<file path="src/rtl/mm_mem_responder.sv">
// mm_mem_responder
// Per-lane operand and result memories shared between a host loader, N
// independent compute lanes (read operands, write results) and an ordered
// drain port that streams every lane's results back once all lanes finish.
module mm_mem_responder #(
    parameter  int N          = 4,
    parameter  int DW         = 2,
    parameter  int BRAM_DEPTH = 32,
    localparam int AW         = $clog2(BRAM_DEPTH),
    localparam int LW         = $clog2(N),
    localparam int RW         = 2*DW + $clog2(N)
) (
    input  logic                 clk,
    input  logic                 rst,

    input  logic                 ld_valid,
    output logic                 ld_ready,
    input  logic [LW-1:0]        ld_lane,
    input  logic [AW-1:0]        ld_addr,
    input  logic [DW-1:0]        ld_data,

    input  logic                 start,
    input  logic [AW:0]          res_count,
    output logic                 busy,
    output logic                 done,

    input  logic                 mem_rd_en [0:N-1],
    input  logic [AW-1:0]        rd_addr   [0:N-1],
    output logic [DW-1:0]        rd_data   [0:N-1],
    output logic                 rd_valid  [0:N-1],

    input  logic                 mem_wr_en [0:N-1],
    input  logic [AW-1:0]        wr_addr   [0:N-1],
    input  logic [RW-1:0]        result    [0:N-1],

    output logic                 dr_valid,
    input  logic                 dr_ready,
    output logic [RW-1:0]        dr_data,
    output logic [LW-1:0]        dr_lane,
    output logic [AW-1:0]        dr_addr,
    output logic                 dr_last
);

    typedef enum logic [1:0] {
        IDLE  = 2'd0,
        RUN   = 2'd1,
        DRAIN = 2'd2
    } state_t;

    state_t         state;
    logic [AW:0]    rc_q;
    logic [AW:0]    lane_cnt [0:N-1];
    logic           all_done;

    logic [DW-1:0]  op_mem  [0:N-1][0:BRAM_DEPTH-1];
    logic [RW-1:0]  res_mem [0:N-1][0:BRAM_DEPTH-1];

    // Drain read pointer: the next (lane, addr) to fetch from result memory.
    logic [LW-1:0]  ptr_lane;
    logic [AW-1:0]  ptr_addr;
    logic           ptr_active;
    logic           ptr_end_addr;
    logic           ptr_end_lane;

    // Fetch stage holding the word read out of result memory.
    logic           s1_valid;
    logic [RW-1:0]  s1_data;
    logic [LW-1:0]  s1_lane;
    logic [AW-1:0]  s1_addr;
    logic           s1_last;

    logic           out_en;
    logic           s1_en;
    logic           issue;
    logic           xfer_last;

    assign ld_ready     = (state == IDLE);
    assign busy         = (state != IDLE);

    assign ptr_end_addr = ({1'b0, ptr_addr} == (rc_q - (AW+1)'(1)));
    assign ptr_end_lane = (ptr_lane == LW'(N-1));

    // The output register may take a new word when empty or being accepted;
    // the fetch stage may refill whenever its word moves on.
    assign out_en       = !dr_valid || dr_ready;
    assign s1_en        = !s1_valid || out_en;
    assign issue        = (state == DRAIN) && ptr_active && s1_en;
    assign xfer_last    = dr_valid && dr_ready && dr_last;

    // Run completes once every lane has reported res_count result writes.
    always_comb begin
        all_done = 1'b1;
        for (int i = 0; i < N; i++) begin
            if (lane_cnt[i] != rc_q) begin
                all_done = 1'b0;
            end
        end
    end

    // Main control FSM: start latching, run completion, drain pointer and done pulse.
    always_ff @(posedge clk) begin
        if (!rst) begin
            state      <= IDLE;
            rc_q       <= '0;
            done       <= 1'b0;
            ptr_lane   <= '0;
            ptr_addr   <= '0;
            ptr_active <= 1'b0;
        end else begin
            done <= 1'b0;
            case (state)
                IDLE: begin
                    if (start) begin
                        state <= RUN;
                        rc_q  <= res_count;
                    end
                end
                RUN: begin
                    if (all_done) begin
                        if (rc_q == '0) begin
                            state <= IDLE;
                            done  <= 1'b1;
                        end else begin
                            state      <= DRAIN;
                            ptr_lane   <= '0;
                            ptr_addr   <= '0;
                            ptr_active <= 1'b1;
                        end
                    end
                end
                DRAIN: begin
                    if (issue) begin
                        if (ptr_end_addr) begin
                            ptr_addr <= '0;
                            if (ptr_end_lane) begin
                                ptr_active <= 1'b0;
                            end else begin
                                ptr_lane <= ptr_lane + LW'(1);
                            end
                        end else begin
                            ptr_addr <= ptr_addr + AW'(1);
                        end
                    end
                    if (xfer_last) begin
                        state      <= IDLE;
                        done       <= 1'b1;
                        ptr_active <= 1'b0;
                    end
                end
                default: begin
                    state <= IDLE;
                end
            endcase
        end
    end

    // Per-lane result counters, cleared on start and saturating at the latched count.
    always_ff @(posedge clk) begin
        for (int i = 0; i < N; i++) begin
            if (!rst) begin
                lane_cnt[i] <= '0;
            end else if (state == IDLE && start) begin
                lane_cnt[i] <= '0;
            end else if (state == RUN && mem_wr_en[i] && lane_cnt[i] != rc_q) begin
                lane_cnt[i] <= lane_cnt[i] + (AW+1)'(1);
            end
        end
    end

    // Host loads land in operand memory only while idle.
    always_ff @(posedge clk) begin
        if (rst && ld_valid && ld_ready) begin
            op_mem[ld_lane][ld_addr] <= ld_data;
        end
    end

    // Lane result writes are accepted only during a run; duplicates simply overwrite.
    always_ff @(posedge clk) begin
        for (int i = 0; i < N; i++) begin
            if (rst && state == RUN && mem_wr_en[i]) begin
                res_mem[i][wr_addr[i]] <= result[i];
            end
        end
    end

    // Lane operand read data, one-cycle latency, memory-style port without reset.
    always_ff @(posedge clk) begin
        for (int i = 0; i < N; i++) begin
            if (state == RUN && mem_rd_en[i]) begin
                rd_data[i] <= op_mem[i][rd_addr[i]];
            end
        end
    end

    // Lane read valid flags track reads accepted in the previous cycle.
    always_ff @(posedge clk) begin
        for (int i = 0; i < N; i++) begin
            if (!rst) begin
                rd_valid[i] <= 1'b0;
            end else begin
                rd_valid[i] <= (state == RUN) && mem_rd_en[i];
            end
        end
    end

    // Result memory read for the drain fetch stage, kept free of reset for BRAM mapping.
    always_ff @(posedge clk) begin
        if (issue) begin
            s1_data <= res_mem[ptr_lane][ptr_addr];
        end
    end

    // Two-stage drain pipeline with a common stall so outputs hold under backpressure.
    always_ff @(posedge clk) begin
        if (!rst) begin
            s1_valid <= 1'b0;
            s1_lane  <= '0;
            s1_addr  <= '0;
            s1_last  <= 1'b0;
            dr_valid <= 1'b0;
            dr_data  <= '0;
            dr_lane  <= '0;
            dr_addr  <= '0;
            dr_last  <= 1'b0;
        end else if (state != DRAIN) begin
            s1_valid <= 1'b0;
            dr_valid <= 1'b0;
            dr_last  <= 1'b0;
        end else begin
            if (out_en) begin
                dr_valid <= s1_valid;
                dr_data  <= s1_data;
                dr_lane  <= s1_lane;
                dr_addr  <= s1_addr;
                dr_last  <= s1_valid && s1_last;
            end
            if (s1_en) begin
                s1_valid <= issue;
                s1_lane  <= ptr_lane;
                s1_addr  <= ptr_addr;
                s1_last  <= ptr_end_addr && ptr_end_lane;
            end
        end
    end

endmodule

</file>
<file path="config.mk">
export PLATFORM = ihp-sg13g2
export DESIGN_NAME = mm_mem_responder
export DESIGN_NICKNAME = d
export VERILOG_FILES = /design/src/rtl/mm_mem_responder.sv
export SDC_FILE = /design/constraint.sdc
export NUM_CORES = 1
export LEC_CHECK = 0
export ABC_AREA = 1
export BUFFER_PORTS_ARGS = -buffer_cell sg13g2_buf_2
export CAP_MARGIN = 5
export CORE_MARGIN = 24
export CORE_UTILIZATION = 62
export CTS_CLUSTER_DIAMETER = 100
export DETAILED_ROUTE_END_ITERATION = 8
export PLACE_DENSITY = 0.87
export SYNTH_ARGS = -nofsm -noshare
export SYNTH_HDL_FRONTEND = slang
export SYNTH_SLANG_ARGS = --single-unit
</file>
<file path="constraint.sdc">
create_clock -name clk -period 1.6 [get_ports clk]
set_clock_uncertainty 0.1 [all_clocks]
set_input_delay 0.32 -clock clk [delete_from_list [all_inputs] [get_ports clk]]
set_output_delay 0.32 -clock clk [all_outputs]
set_load 0.1 [all_outputs]
</file>
<file path="ihp-sg13g2_excerpts/config.mk">
# Excerpt of ihp-sg13g2/config.mk
# The design's config.mk overrides what is set with ?=.
export DONT_USE_CELLS += \
sg13g2_lgcp_1 \
sg13g2_sighold \
sg13g2_slgcp_1 \
sg13g2_dfrbp_2
export IO_PLACER_V ?= Metal2
export IO_PLACER_H ?= Metal3
export CORE_MARGIN ?= 17.5
export PLACE_DENSITY ?= 0.65
export MIN_ROUTING_LAYER    ?= Metal2
export MAX_ROUTING_LAYER    ?= Metal5
</file>
<file path="ihp-sg13g2_excerpts/tech.lef">
# Excerpt of ihp-sg13g2/lef/sg13g2_tech.lef
LAYER Metal2
  TYPE ROUTING ;
  DIRECTION VERTICAL ;
  PITCH 0.48 ;
  WIDTH 0.20 ;
END Metal2
LAYER Metal3
  TYPE ROUTING ;
  DIRECTION HORIZONTAL ;
  PITCH 0.42 ;
  WIDTH 0.20 ;
END Metal3
LAYER Metal4
  TYPE ROUTING ;
  DIRECTION VERTICAL ;
  PITCH 0.48 ;
  WIDTH 0.20 ;
END Metal4
LAYER Metal5
  TYPE ROUTING ;
  DIRECTION HORIZONTAL ;
  PITCH 0.42 ;
  WIDTH 0.20 ;
END Metal5
# Excerpt of ihp-sg13g2/lef/sg13g2_stdcell.lef
SITE CoreSite
  CLASS CORE ;
  SIZE 0.48 BY 3.78 ;
END CoreSite
</file>
<file path="ihp-sg13g2_excerpts/setRC.tcl">
# Excerpt of ihp-sg13g2/setRC.tcl
# Resistance in kohm and capacitance in pF, per um of wire. Final timing uses extracted values instead.
set_layer_rc -layer Metal2 -resistance 2.53519E-03 -capacitance 1.69121E-04
set_layer_rc -layer Metal3 -resistance 1.54329E-03 -capacitance 1.82832E-04
set_layer_rc -layer Metal4 -resistance 6.31424E-04 -capacitance 1.66454E-04
set_layer_rc -layer Metal5 -resistance 6.84051E-04 -capacitance 8.57431E-05
set_wire_rc -signal -resistance 2.07259E-03 -capacitance 1.73072E-04
set_wire_rc -clock -resistance 2.48603E-03 -capacitance 1.44812E-04
</file>
<file path="ihp-sg13g2_excerpts/cells.lib">
/* An excerpt, not the whole library; the values are those that the flow read. It holds, for a
   selection of cell families, the type with the most total area after synthesis of run 1. It also
   covers part of the worst setup path after layout of run 1. Delay tables are given for some arcs
   of that path, cut to the rows and columns near its slews and loads. Other cells, attributes and
   tables are omitted. */
/* ihp-sg13g2/lib/sg13g2_stdcell_typ_1p20V_25C.lib */
library (sg13g2_stdcell_typ_1p20V_25C) {
  delay_model : table_lookup;
  capacitive_load_unit (1,pf);
  leakage_power_unit : "1pW";
  time_unit : "1ns";
  voltage_unit : "1V";
  nom_temperature : 25;
  nom_voltage : 1.2;
  operating_conditions (sg13g2_stdcell_typ_1p20V_25C) {
    process : 1;
    temperature : 25;
    voltage : 1.2;
  }
  lu_table_template (TIMING_DELAY_7x7ds1) {
    variable_1 : input_net_transition;
    variable_2 : total_output_net_capacitance;
  }
  cell (sg13g2_a21oi_1) {
    area : 9.072;
    cell_leakage_power : 114.477;
    pin (Y) {
      direction : "output";
      function : "!((A1*A2)+B1)";
      max_capacitance : 0.3;
      timing () {
        related_pin : "A1";
        timing_sense : negative_unate;
        timing_type : combinational;
        cell_fall (TIMING_DELAY_7x7ds1) {
          index_1 ("0.0186, 0.0966");
          index_2 ("0.001, 0.0234");
          values ( \
            "0.0394872, 0.134277", \
            "0.0686326, 0.176287" \
          );
        }
      }
    }
    pin (A1) {
      direction : "input";
      capacitance : 0.00301392;
    }
    pin (A2) {
      direction : "input";
      capacitance : 0.00304949;
    }
    pin (B1) {
      direction : "input";
      capacitance : 0.00287829;
    }
  }
  cell (sg13g2_buf_4) {
    area : 14.5152;
    cell_leakage_power : 337.354;
    pin (X) {
      direction : "output";
      function : "A";
      max_capacitance : 1.2;
      timing () {
        related_pin : "A";
        timing_sense : positive_unate;
        timing_type : combinational;
        cell_rise (TIMING_DELAY_7x7ds1) {
          index_1 ("0.0186, 0.0966, 0.174");
          index_2 ("0.001, 0.0936");
          values ( \
            "0.0708627, 0.146472", \
            "0.112562, 0.189354", \
            "0.142069, 0.221334" \
          );
        }
      }
    }
    pin (A) {
      direction : "input";
      capacitance : 0.00370215;
    }
  }
  cell (sg13g2_dfrbpq_1) {
    area : 48.9888;
    cell_leakage_power : 510.516;
    pin (Q) {
      direction : "output";
      function : "IQ";
      max_capacitance : 0.3;
    }
    pin (CLK) {
      direction : "input";
      capacitance : 0.00276968;
    }
    pin (D) {
      direction : "input";
      capacitance : 0.00141962;
    }
    pin (RESET_B) {
      direction : "input";
      capacitance : 0.00508666;
    }
    ff (IQ,IQN) {
      clear : "RESET_B'";
      clocked_on : "CLK";
      next_state : "D";
    }
  }
  cell (sg13g2_nand2_1) {
    area : 7.2576;
    cell_leakage_power : 81.2456;
    pin (Y) {
      direction : "output";
      function : "!(A*B)";
      max_capacitance : 0.3;
    }
    pin (A) {
      direction : "input";
      capacitance : 0.00288593;
    }
    pin (B) {
      direction : "input";
      capacitance : 0.00297812;
    }
  }
  cell (sg13g2_nand3_1) {
    area : 9.072;
    pin (Y) {
      direction : "output";
      function : "!(A*B*C)";
      max_capacitance : 0.3;
      timing () {
        related_pin : "B";
        timing_sense : negative_unate;
        timing_type : combinational;
        cell_fall (TIMING_DELAY_7x7ds1) {
          index_1 ("0.0186, 0.0966, 0.174");
          index_2 ("0.001, 0.0234, 0.039");
          values ( \
            "0.0533148, 0.188643, 0.281644", \
            "0.0793009, 0.223065, 0.316535", \
            "0.0964369, 0.254611, 0.349713" \
          );
        }
      }
    }
    pin (A) {
      direction : "input";
      capacitance : 0.00287977;
    }
    pin (B) {
      direction : "input";
      capacitance : 0.00300949;
    }
    pin (C) {
      direction : "input";
      capacitance : 0.00297917;
    }
  }
  cell (sg13g2_nor2_1) {
    area : 7.2576;
    pin (Y) {
      direction : "output";
      function : "!(A+B)";
      max_capacitance : 0.3;
      timing () {
        related_pin : "A";
        timing_sense : negative_unate;
        timing_type : combinational;
        cell_rise (TIMING_DELAY_7x7ds1) {
          index_1 ("0.0186, 0.0966");
          index_2 ("0.001, 0.0234");
          values ( \
            "0.0419479, 0.172917", \
            "0.0656106, 0.20404" \
          );
        }
      }
    }
    pin (A) {
      direction : "input";
      capacitance : 0.00304068;
    }
    pin (B) {
      direction : "input";
      capacitance : 0.00291906;
    }
  }
  cell (sg13g2_o21ai_1) {
    area : 9.072;
    cell_leakage_power : 126.64;
    pin (Y) {
      direction : "output";
      function : "!((A1+A2)*B1)";
      max_capacitance : 0.3;
    }
    pin (A1) {
      direction : "input";
      capacitance : 0.00337155;
    }
    pin (A2) {
      direction : "input";
      capacitance : 0.0033406;
    }
    pin (B1) {
      direction : "input";
      capacitance : 0.00320963;
    }
  }
}
</file>
# [Use of the excerpt's cells after synthesis of run 1]
[synth_cell_usage] cell_type="dfrbpq_1" n=1109 total_area_um2=54328.6
[synth_cell_usage] cell_type="o21ai_1" n=1261 total_area_um2=11439.8
[synth_cell_usage] cell_type="nand2_1" n=1544 total_area_um2=11205.7
[synth_cell_usage] cell_type="nand3_1" n=499 total_area_um2=4526.9
[synth_cell_usage] cell_type="a21oi_1" n=374 total_area_um2=3392.9
[synth_cell_usage] cell_type="buf_4" n=195 total_area_um2=2830.5
[synth_cell_usage] cell_type="nor2_1" n=200 total_area_um2=1451.5
[synth_cell_usage] cell_type="other types (28)" n=1607 total_area_um2=14287.0
[synth_cell_usage] cell_type="total" n=6789 total_area_um2=103462.9

# [Cell delays on the worst setup path of the routed design of run 1]
# Loads are pin plus wire capacitance. Wire resistance can move a delay away from a plain table lookup.
[layout_launch] path_type="reg2reg" launch_clk_at_ns=0.4226
[layout_path_arcs] cell_type="dfrbpq_2" pins="CLK -> Q" edges="rise -> fall" wire_delay_in_ns=0.0000 in_slew_ns=0.0265 load_cap_pF=0.0452 cell_delay_ns=0.2304 out_arrival_ns=0.6530
[layout_path_arcs] cell_type="buf_16" pins="A -> X" edges="fall -> fall" wire_delay_in_ns=0.0004 in_slew_ns=0.0821 load_cap_pF=0.1310 cell_delay_ns=0.1150 out_arrival_ns=0.7683
[layout_path_arcs] cell_type="buf_8" pins="A -> X" edges="fall -> fall" wire_delay_in_ns=0.0051 in_slew_ns=0.0421 load_cap_pF=0.0592 cell_delay_ns=0.0942 out_arrival_ns=0.8677
[layout_path_arcs] cell_type="buf_8" pins="A -> X" edges="fall -> fall" wire_delay_in_ns=0.0010 in_slew_ns=0.0370 load_cap_pF=0.0422 cell_delay_ns=0.0862 out_arrival_ns=0.9550
[layout_path_arcs] cell_type="buf_8" pins="A -> X" edges="fall -> fall" wire_delay_in_ns=0.0003 in_slew_ns=0.0307 load_cap_pF=0.0500 cell_delay_ns=0.0855 out_arrival_ns=1.0408
[layout_path_arcs] cell_type="buf_8" pins="A -> X" edges="fall -> fall" wire_delay_in_ns=0.0005 in_slew_ns=0.0334 load_cap_pF=0.0215 cell_delay_ns=0.0773 out_arrival_ns=1.1186
[layout_path_arcs] cell_type="nor2_1" pins="A -> Y" edges="fall -> rise" wire_delay_in_ns=0.0002 in_slew_ns=0.0238 load_cap_pF=0.0087 cell_delay_ns=0.0885 out_arrival_ns=1.2073
[layout_path_arcs] cell_type="nand3b_1" pins="A_N -> Y" edges="rise -> rise" wire_delay_in_ns=0.0001 in_slew_ns=0.0940 load_cap_pF=0.0069 cell_delay_ns=0.1043 out_arrival_ns=1.3118
[layout_path_arcs] cell_type="a21oi_1" pins="A1 -> Y" edges="rise -> fall" wire_delay_in_ns=0.0001 in_slew_ns=0.0516 load_cap_pF=0.0041 cell_delay_ns=0.0655 out_arrival_ns=1.3774
[layout_path_arcs] cell_type="nor2_1" pins="B -> Y" edges="fall -> rise" wire_delay_in_ns=0.0000 in_slew_ns=0.0519 load_cap_pF=0.0084 cell_delay_ns=0.0910 out_arrival_ns=1.4684
[layout_path_arcs] cell_type="nand3_1" pins="A -> Y" edges="rise -> fall" wire_delay_in_ns=0.0001 in_slew_ns=0.0898 load_cap_pF=0.0135 cell_delay_ns=0.1492 out_arrival_ns=1.6177
[layout_path_arcs] cell_type="nand3_1" pins="A -> Y" edges="fall -> rise" wire_delay_in_ns=0.0003 in_slew_ns=0.1374 load_cap_pF=0.0086 cell_delay_ns=0.0878 out_arrival_ns=1.7058
[layout_path_arcs] cell_type="buf_4" pins="A -> X" edges="rise -> rise" wire_delay_in_ns=0.0001 in_slew_ns=0.1018 load_cap_pF=0.0297 cell_delay_ns=0.1380 out_arrival_ns=1.8439
[layout_path_arcs] cell_type="nand3_1" pins="B -> Y" edges="rise -> fall" wire_delay_in_ns=0.0013 in_slew_ns=0.0475 load_cap_pF=0.0127 cell_delay_ns=0.1350 out_arrival_ns=1.9801
[layout_path_arcs] cell_type="nand3_1" pins="A -> Y" edges="fall -> rise" wire_delay_in_ns=0.0003 in_slew_ns=0.1345 load_cap_pF=0.0051 cell_delay_ns=0.0724 out_arrival_ns=2.0528
[layout_path_arcs] cell_type="nand2_1" pins="B -> Y" edges="rise -> fall" wire_delay_in_ns=0.0000 in_slew_ns=0.0565 load_cap_pF=0.0039 cell_delay_ns=0.0598 out_arrival_ns=2.1127
[layout_path_end] t_arrival_ns=2.1128 t_required_ns=1.8041 path_slack_ns=-0.3087

==> results of run 1 <==
[worst max-delay path, delay by kind of cell (launching register included)]
kind                   cells  cell delay (ns)
buffers and inverters      6             0.60
flip-flops                 1             0.23
AND/OR/NAND/NOR            8             0.78
AO/OA/AOI/OAI              1             0.07
[worst max path at each step]
stage                          from      endpoint  cells after the start
after floorplan            state[0]  op_mem[0][0]                      8
after global placement    flip-flop    s1_data[5]                     14
after detailed placement  flip-flop    s1_data[0]                     16
after CTS                 flip-flop    s1_data[4]                     14
after global routing      flip-flop    s1_data[4]                     15
final                     flip-flop    s1_data[4]                     15
[cell families (layout without fill, tap and decap cells)]
logic type | after synthesis | in the layout | synth area share [%]
multiplexers | 20 | 20 | 0.351
flip-flops | 1109 | 1109 | 52.5
XOR/XNOR | 26 | 26 | 0.365
AO/OA/AOI/OAI | 1687 | 1687 | 14.9
other | 1 | 1109 | 0.00701
AND/OR/NAND/NOR | 2891 | 2891 | 22.8
buffers and inverters | 1055 | 2036 | 9.04
[power by group through the flow]
stage / combinational (mW) / clock [mW] / sequential (mW)
6_report: 4.18 / 27.9 / 40.1
5_1_grt: 4.46 / 28.6 / 40.1
4_1_cts: 3.74 / 27.4 / 40.0
3_5_place_dp: 3.57 / 0 / 40.3
3_3_place_gp: 3.43 / 0 / 40.2
2_1_floorplan: 2.22 / 0 / 40.2
[Yosys cell counts, types with 6 or more instances]
master    instances
nor2_2           40
nand3_1         499
a21oi_1         374
nor3_2            6
mux2_1           20
buf_1           286
nor3_1           22
a21o_1           10
inv_2             8
xnor2_1           9
dfrbpq_1       1109
buf_8            31
nor2_1          200
nand2_2         142
a22oi_1          37
o21ai_1        1261
and2_1            6
inv_1           378
nand3b_1         39
nor2b_1          41
buf_4           195
nand2_1        1544
nand2b_1        344
xor2_1           17
buf_2           148
[metal layers]
metal | GRT usage (%) | up-vias | routed length, µm
Metal5 | 0.109 | - | 1840
Metal4 | 5.71 | 261 | 62400
Metal3 | 23.1 | 6582 | 114000
Metal2 | 43.2 | 28300 | 140000
Metal1 | - | 26100 | -
[state kept, by name (all words and copies together), names as in the netlist, 2 cells and up, named ones only]
signal,count
dr_addr,5
rc_q,6
s1_addr,5
ptr_addr,5
dr_data,6
dr_lane,2
rd_valid,4
ptr_lane,2
s1_lane,2
state,2
lane_cnt,24
s1_data,6
res_mem,768
op_mem,256
rd_data,8
[cell type report]
type,instances,area (µm²)
fillers,5484,34000
multi-input cells,4624,40300
tie cells,1109,8050
flip-flops and latches,1109,54300
inverters,391,2220
repair buffers,1440,17200
clock inverters,2,10.9
clock buffers,203,9190
[metrics by stage]
stage	util [%]	setup WS, ns	setup TNS, ns
after floorplan	-	-0.0494	-12.57
after global placement	71.7	-0.258	-4.24
after detailed placement	71.7	-0.372	-17.96
after CTS	77.9	-0.169	-0.854
after global routing	79.4	-0.360	-29.77
final	79.4	-0.309	-6.10
[cell usage in the layout, fill, tap and decap left out, types with 37 or more instances in the layout]
master and instances:
buf_4 256, buf_16 218, a21oi_1 359, tiehi 1109, nand2b_1 344, o21ai_1 1261, buf_2 375, nand3_1 499
nand2_2 218, nor2_2 58, buf_8 212, nand3b_1 39, a22oi_1 37, nor2_1 182, nand2_1 1468, nor2b_1 41
inv_1 376, dfrbpq_1 1100, buf_1 570
[repair_timing]
item,CTS,global route
setup buffers,20,108
pin swaps,53,88
gates resized for setup,107,294
endpoints found under the setup margin,196,350
endpoints found under the hold margin,12,0
hold buffers,12,0
==> impl_metrics.env, run 1 <==
export IMPL_hold_class="input pin to flip-flop"
export IMPL_numCtsBuffers=189
export IMPL_cts_max_path_buffers=4
export IMPL_fin_nets=8956
export IMPL_clk_latency_ns=0.43
export IMPL_gp_congestion=0.602
export IMPL_rows=107
export IMPL_drv_fanout=1
export IMPL_p_clk_share_pct=38.7
export IMPL_slew_headroom_pct=82.8
export IMPL_grt_max_degree=17
export IMPL_rsz0062_at_grt="yes"
export IMPL_outcome="finished, violations left"
export IMPL_taps=0
export IMPL_dieArea_um2=208000
export IMPL_synthDistinctLibCells=35
export IMPL_ir_drop_uv=23900
export IMPL_routed_wl_um=318000
export IMPL_place_inst=8540
export IMPL_avgSynthCellArea_um2=15.2
export IMPL_sequentialPowerShare_pct=55.5
export IMPL_power_density_nw_per_um2=550
export IMPL_worstMarginPinSlew_ns=0.432
export IMPL_setup_violations_final=120
export IMPL_max_cap_viol_count=0
export IMPL_h_tree_depth=5
export IMPL_vias=61300
export IMPL_syn_area_um2=103000
export IMPL_ys_flop_type="dfrbpq_1"
export IMPL_synth_cells=6789
export IMPL_cts_tree="built"
export IMPL_final_cell_area_um2=131000
export IMPL_path_cells="buf_16, buf_8, buf_8, buf_8, buf_8, nor2_1, nand3b_1, a21oi_1, nor2_1, nand3_1, nand3_1, buf_4, nand3_1, nand3_1, nand2_1"
export IMPL_p_comb_share_pct=5.8
export IMPL_track_usage_pct=17.4
export IMPL_hold_viol=0
export IMPL_n_antenna_cell=0
export IMPL_drt_first_pass_iters=5
export IMPL_grt_pass1_vias=53600
export IMPL_core_region_area_um2=165000
export IMPL_reg2reg_slack_ns=-0.31
export IMPL_period_needed_ns=1.91
export IMPL_port_buffers=121
export IMPL_holdWs_ns=0.0796
export IMPL_yosysTopAreaCellShare_pct=52.5
export IMPL_clkSinkCount=1109
export IMPL_p_int_mw=59.2
export IMPL_viasPerCell=6.90
export IMPL_die_y_um=457
export IMPL_rr_endpoint="s1_data[4]"
export IMPL_cp_slowest_stage_delay_ns=0.23
export IMPL_route_detailed_drc=0
export IMPL_antenna_found_initial=0
export IMPL_ys_warn_count=1
export IMPL_crit_fanout=8
export IMPL_p_leak_nw=3330
export IMPL_place_area_um2=119000
export IMPL_worstSetupPathType="flip-flop to flip-flop"
export IMPL_sw_frac_of_total_pct=18.0
export IMPL_ios=122
export IMPL_die_w_um=457
export IMPL_post_route_period_util_pct=119
export IMPL_cts_root_buf="buf_16"
export IMPL_whs_path_depth=3
export IMPL_yosysTopAreaCell="dfrbpq_1"
export IMPL_wl_per_cell_um=35.8
export IMPL_drive_gt1_share_pct=15.8
export IMPL_start_kind="flip-flop"
export IMPL_p_switching_mw=13.0
export IMPL_total_power_mw=72.2
export IMPL_dp_hpwl_um=207000
export IMPL_ant_nets=0
export IMPL_synth_ff_latch_count=1109
export IMPL_clkSlewWorstSetupHoldPaths_ns=0.03
export IMPL_min_delay_worst_endpoint="res_mem[0][164]"
export IMPL_crit_arrival_ns=2.11
export IMPL_layout_setup_ws_ns=-0.309
export IMPL_cp_required_ns=1.80
export IMPL_drt_iter0_drc=7847
export IMPL_start_util_pct=62.6
export IMPL_hp_start="result[20]"
export IMPL_slowest_stage="dfrbpq_2"
export IMPL_critPathCaptureType="flip-flop"
export IMPL_failed_checks="max-fanout violations, negative setup slack"
export IMPL_overflow=0
export IMPL_yosys_top_cells_area="dfrbpq_1 (53%), o21ai_1 (11%), nand2_1 (11%), nand3_1 (4.4%), a21oi_1 (3.3%)"
export IMPL_timing_final_max_slew_violations=0
export IMPL_final_cell_count_no_fill=8878
export IMPL_max_freq_mhz=524
export IMPL_yosysSeqAreaShare_pct=52.5
export IMPL_reg2reg_depth=15
export IMPL_grt_pass1_wl_um=421000
export IMPL_areaGrowthSynthToFinish_pct=26.9
No activity file was read; power rests on OpenSTA's default activity.
==> inputs of run 2 (changes only) <==
Settings changed: SKIP_CTS_REPAIR_TIMING set to 1.
==> run 2 against run 1 <==
Highest routed layer unchanged; sequential share of layout area about the same; combinational power about the same; the flow still finishes with violations (max-fanout violations, negative setup slack); sequential power about the same; via count up 0.32%; global-route usage down 0.20 points.
==> impl_metrics.env, run 2 (synthesized netlist as in run 1, its figures left out) <==
export IMPL_rows=107
export IMPL_antenna_found_initial=0
export IMPL_grt_pass1_vias=53300
export IMPL_clkSlewWorstSetupHoldPaths_ns=0.03
export IMPL_gp_congestion=0.602
export IMPL_layout_common_cells="nand2_1 (1,452), o21ai_1 (1,261), tiehi (1,109)"
export IMPL_max_freq_mhz=515
export IMPL_critPathCaptureType="flip-flop"
export IMPL_worstSetupPathType="flip-flop to flip-flop"
export IMPL_endpoint="s1_data[4]"
export IMPL_drt_iter0_drc=8063
export IMPL_overflow=0
export IMPL_die_w_um=457
export IMPL_drt_first_pass_iters=5
export IMPL_worstMarginPinSlew_ns=0.443
export IMPL_grt_max_degree=17
export IMPL_setup_violations_final=212
export IMPL_fin_nets=8959
export IMPL_final_common_cell="nand2_1"
export IMPL_crit_fanout=8
export IMPL_place_area_um2=119000
export IMPL_clkSinkCount=1109
export IMPL_vias=61400
export IMPL_max_cap_viol_count=0
export IMPL_ios=122
export IMPL_largest_reg_flops=768
export IMPL_drv_fanout=1
export IMPL_num_fill_cells=5460
export IMPL_taps=0
export IMPL_final_util_pct=79.5
export IMPL_hold_viol=0
export IMPL_dieArea_um2=208000
export IMPL_multi_input_area_um2=40300
export IMPL_h_tree_depth=5
export IMPL_ir_drop_uv=21400
export IMPL_total_power_mw=72.2
export IMPL_rr_endpoint="s1_data[4]"
export IMPL_crit_arrival_ns=2.14
export IMPL_cpMostUsedCell="nand3_1"
export IMPL_routed_wl_um=319000
export IMPL_holdWs_ns=0.0630
export IMPL_port_buffers=121
export IMPL_n_antenna_cell=0
export IMPL_failed_checks="max-fanout violations, negative setup slack"
export IMPL_rsz0062_at_grt="yes"
export IMPL_final_cell_area_um2=131000
export IMPL_clk_latency_ns=0.43
export IMPL_post_route_period_util_pct=121
export IMPL_cp_slowest_stage_delay_ns=0.23
export IMPL_place_inst=8540
export IMPL_layout_setup_ws_ns=-0.343
export IMPL_hold_class="input pin to flip-flop"
export IMPL_cts_root_buf="buf_16"
export IMPL_start_kind="flip-flop"
export IMPL_seqCellArea_um2=54300
export IMPL_areaGrowthSynthToFinish_pct=26.9
export IMPL_viasPerCell=6.92
export IMPL_reg2reg_slack_ns=-0.34
export IMPL_final_cell_count_no_fill=8881
export IMPL_core_region_area_um2=165000
export IMPL_outcome="finished, violations left"
export IMPL_track_usage_pct=17.2
export IMPL_route_detailed_drc=0
export IMPL_grt_pass1_wl_um=417000
export IMPL_timing_final_max_slew_violations=0
export IMPL_slowest_stage="dfrbpq_2"
export IMPL_cp_required_ns=1.80
export IMPL_reg2reg_depth=16
export IMPL_die_y_um=457
export IMPL_slew_headroom_pct=82.3
export IMPL_p_leak_nw=3320
export IMPL_numCtsBuffers=189
export IMPL_cts_tree="built"
export IMPL_ant_nets=0
export IMPL_drive_gt1_share_pct=15.7
export IMPL_period_needed_ns=1.94
export IMPL_path_cells="inv_8, buf_1, buf_8, buf_2, buf_8, buf_1, nand2_1, nand3_1, nand3_1, nand2_1, nor2b_1, nand2_1, nand3_1, nand3_1, nand3_1, nand2_1"
export IMPL_cts_max_path_buffers=4
export IMPL_start_util_pct=62.6
export IMPL_power_density_nw_per_um2=550
export IMPL_dp_hpwl_um=207000
export IMPL_wl_per_cell_um=35.9
==> run 2: changes by cell type in the layout (fill, tap and decap cells not counted), sizes merged <==
cell / change
buf: +4
dlygate4sd3: -1
==> run 2: how the worst min path moves through the flow <==
stage,startpoint,to,slack [ns],cells past startpoint
after floorplan,res_mem[1][41],res_mem[1][41],0.16,2
after CTS,mem_rd_en[1],rd_valid[1],-0.12,3
final,dr_ready,dr_last,0.06,4
after global placement,res_mem[3][110],res_mem[3][110],0.17,2
after detailed placement,res_mem[1][8],res_mem[1][8],0.18,2
after global routing,result[20],res_mem[0][164],0.03,3
==> run 2: cell type report <==
type,count,area share [%]
Sequential cell,1109,41.4
Clock buffer,203,7.00
Timing Repair Buffer,1443,13.1
Clock inverter,2,0.00829
Multi-Input combinational cell,4624,30.7
Inverter,391,1.69
Tie cell,1109,6.13
==> run 2: worst max-delay path: cells and delay by family, from the launching register on <==
family	cells	cell delay (ns)
buffers and inverters	6	0.60
and+or+nand+nor	10	0.89
DFF	1	0.23
==> run 2: power breakdown <==
group          internal [mW]  switching, mW  total (mW)
clock network           18.4           9.46        27.9
registers               39.4          0.657        40.1
logic                   1.36           2.82        4.18
total                   59.2           12.9        72.2
==> run 2: layer usage <==
layer	up-vias	GRT usage, %	routed length, µm
Metal4	268	5.30	62900
Metal3	6657	23.0	114000
Metal1	26100	-	-
Metal2	28500	42.9	139000
Metal5	-	0.0794	2020
==> run 2: metrics by stage <==
stage	setup WS, ns	TNS (ns)
final	-0.343	-8.85
after global routing	-0.402	-35.27
after CTS	-0.451	-9.81
after detailed placement	-0.372	-17.96
after global placement	-0.258	-4.24
after floorplan	-0.0494	-12.57
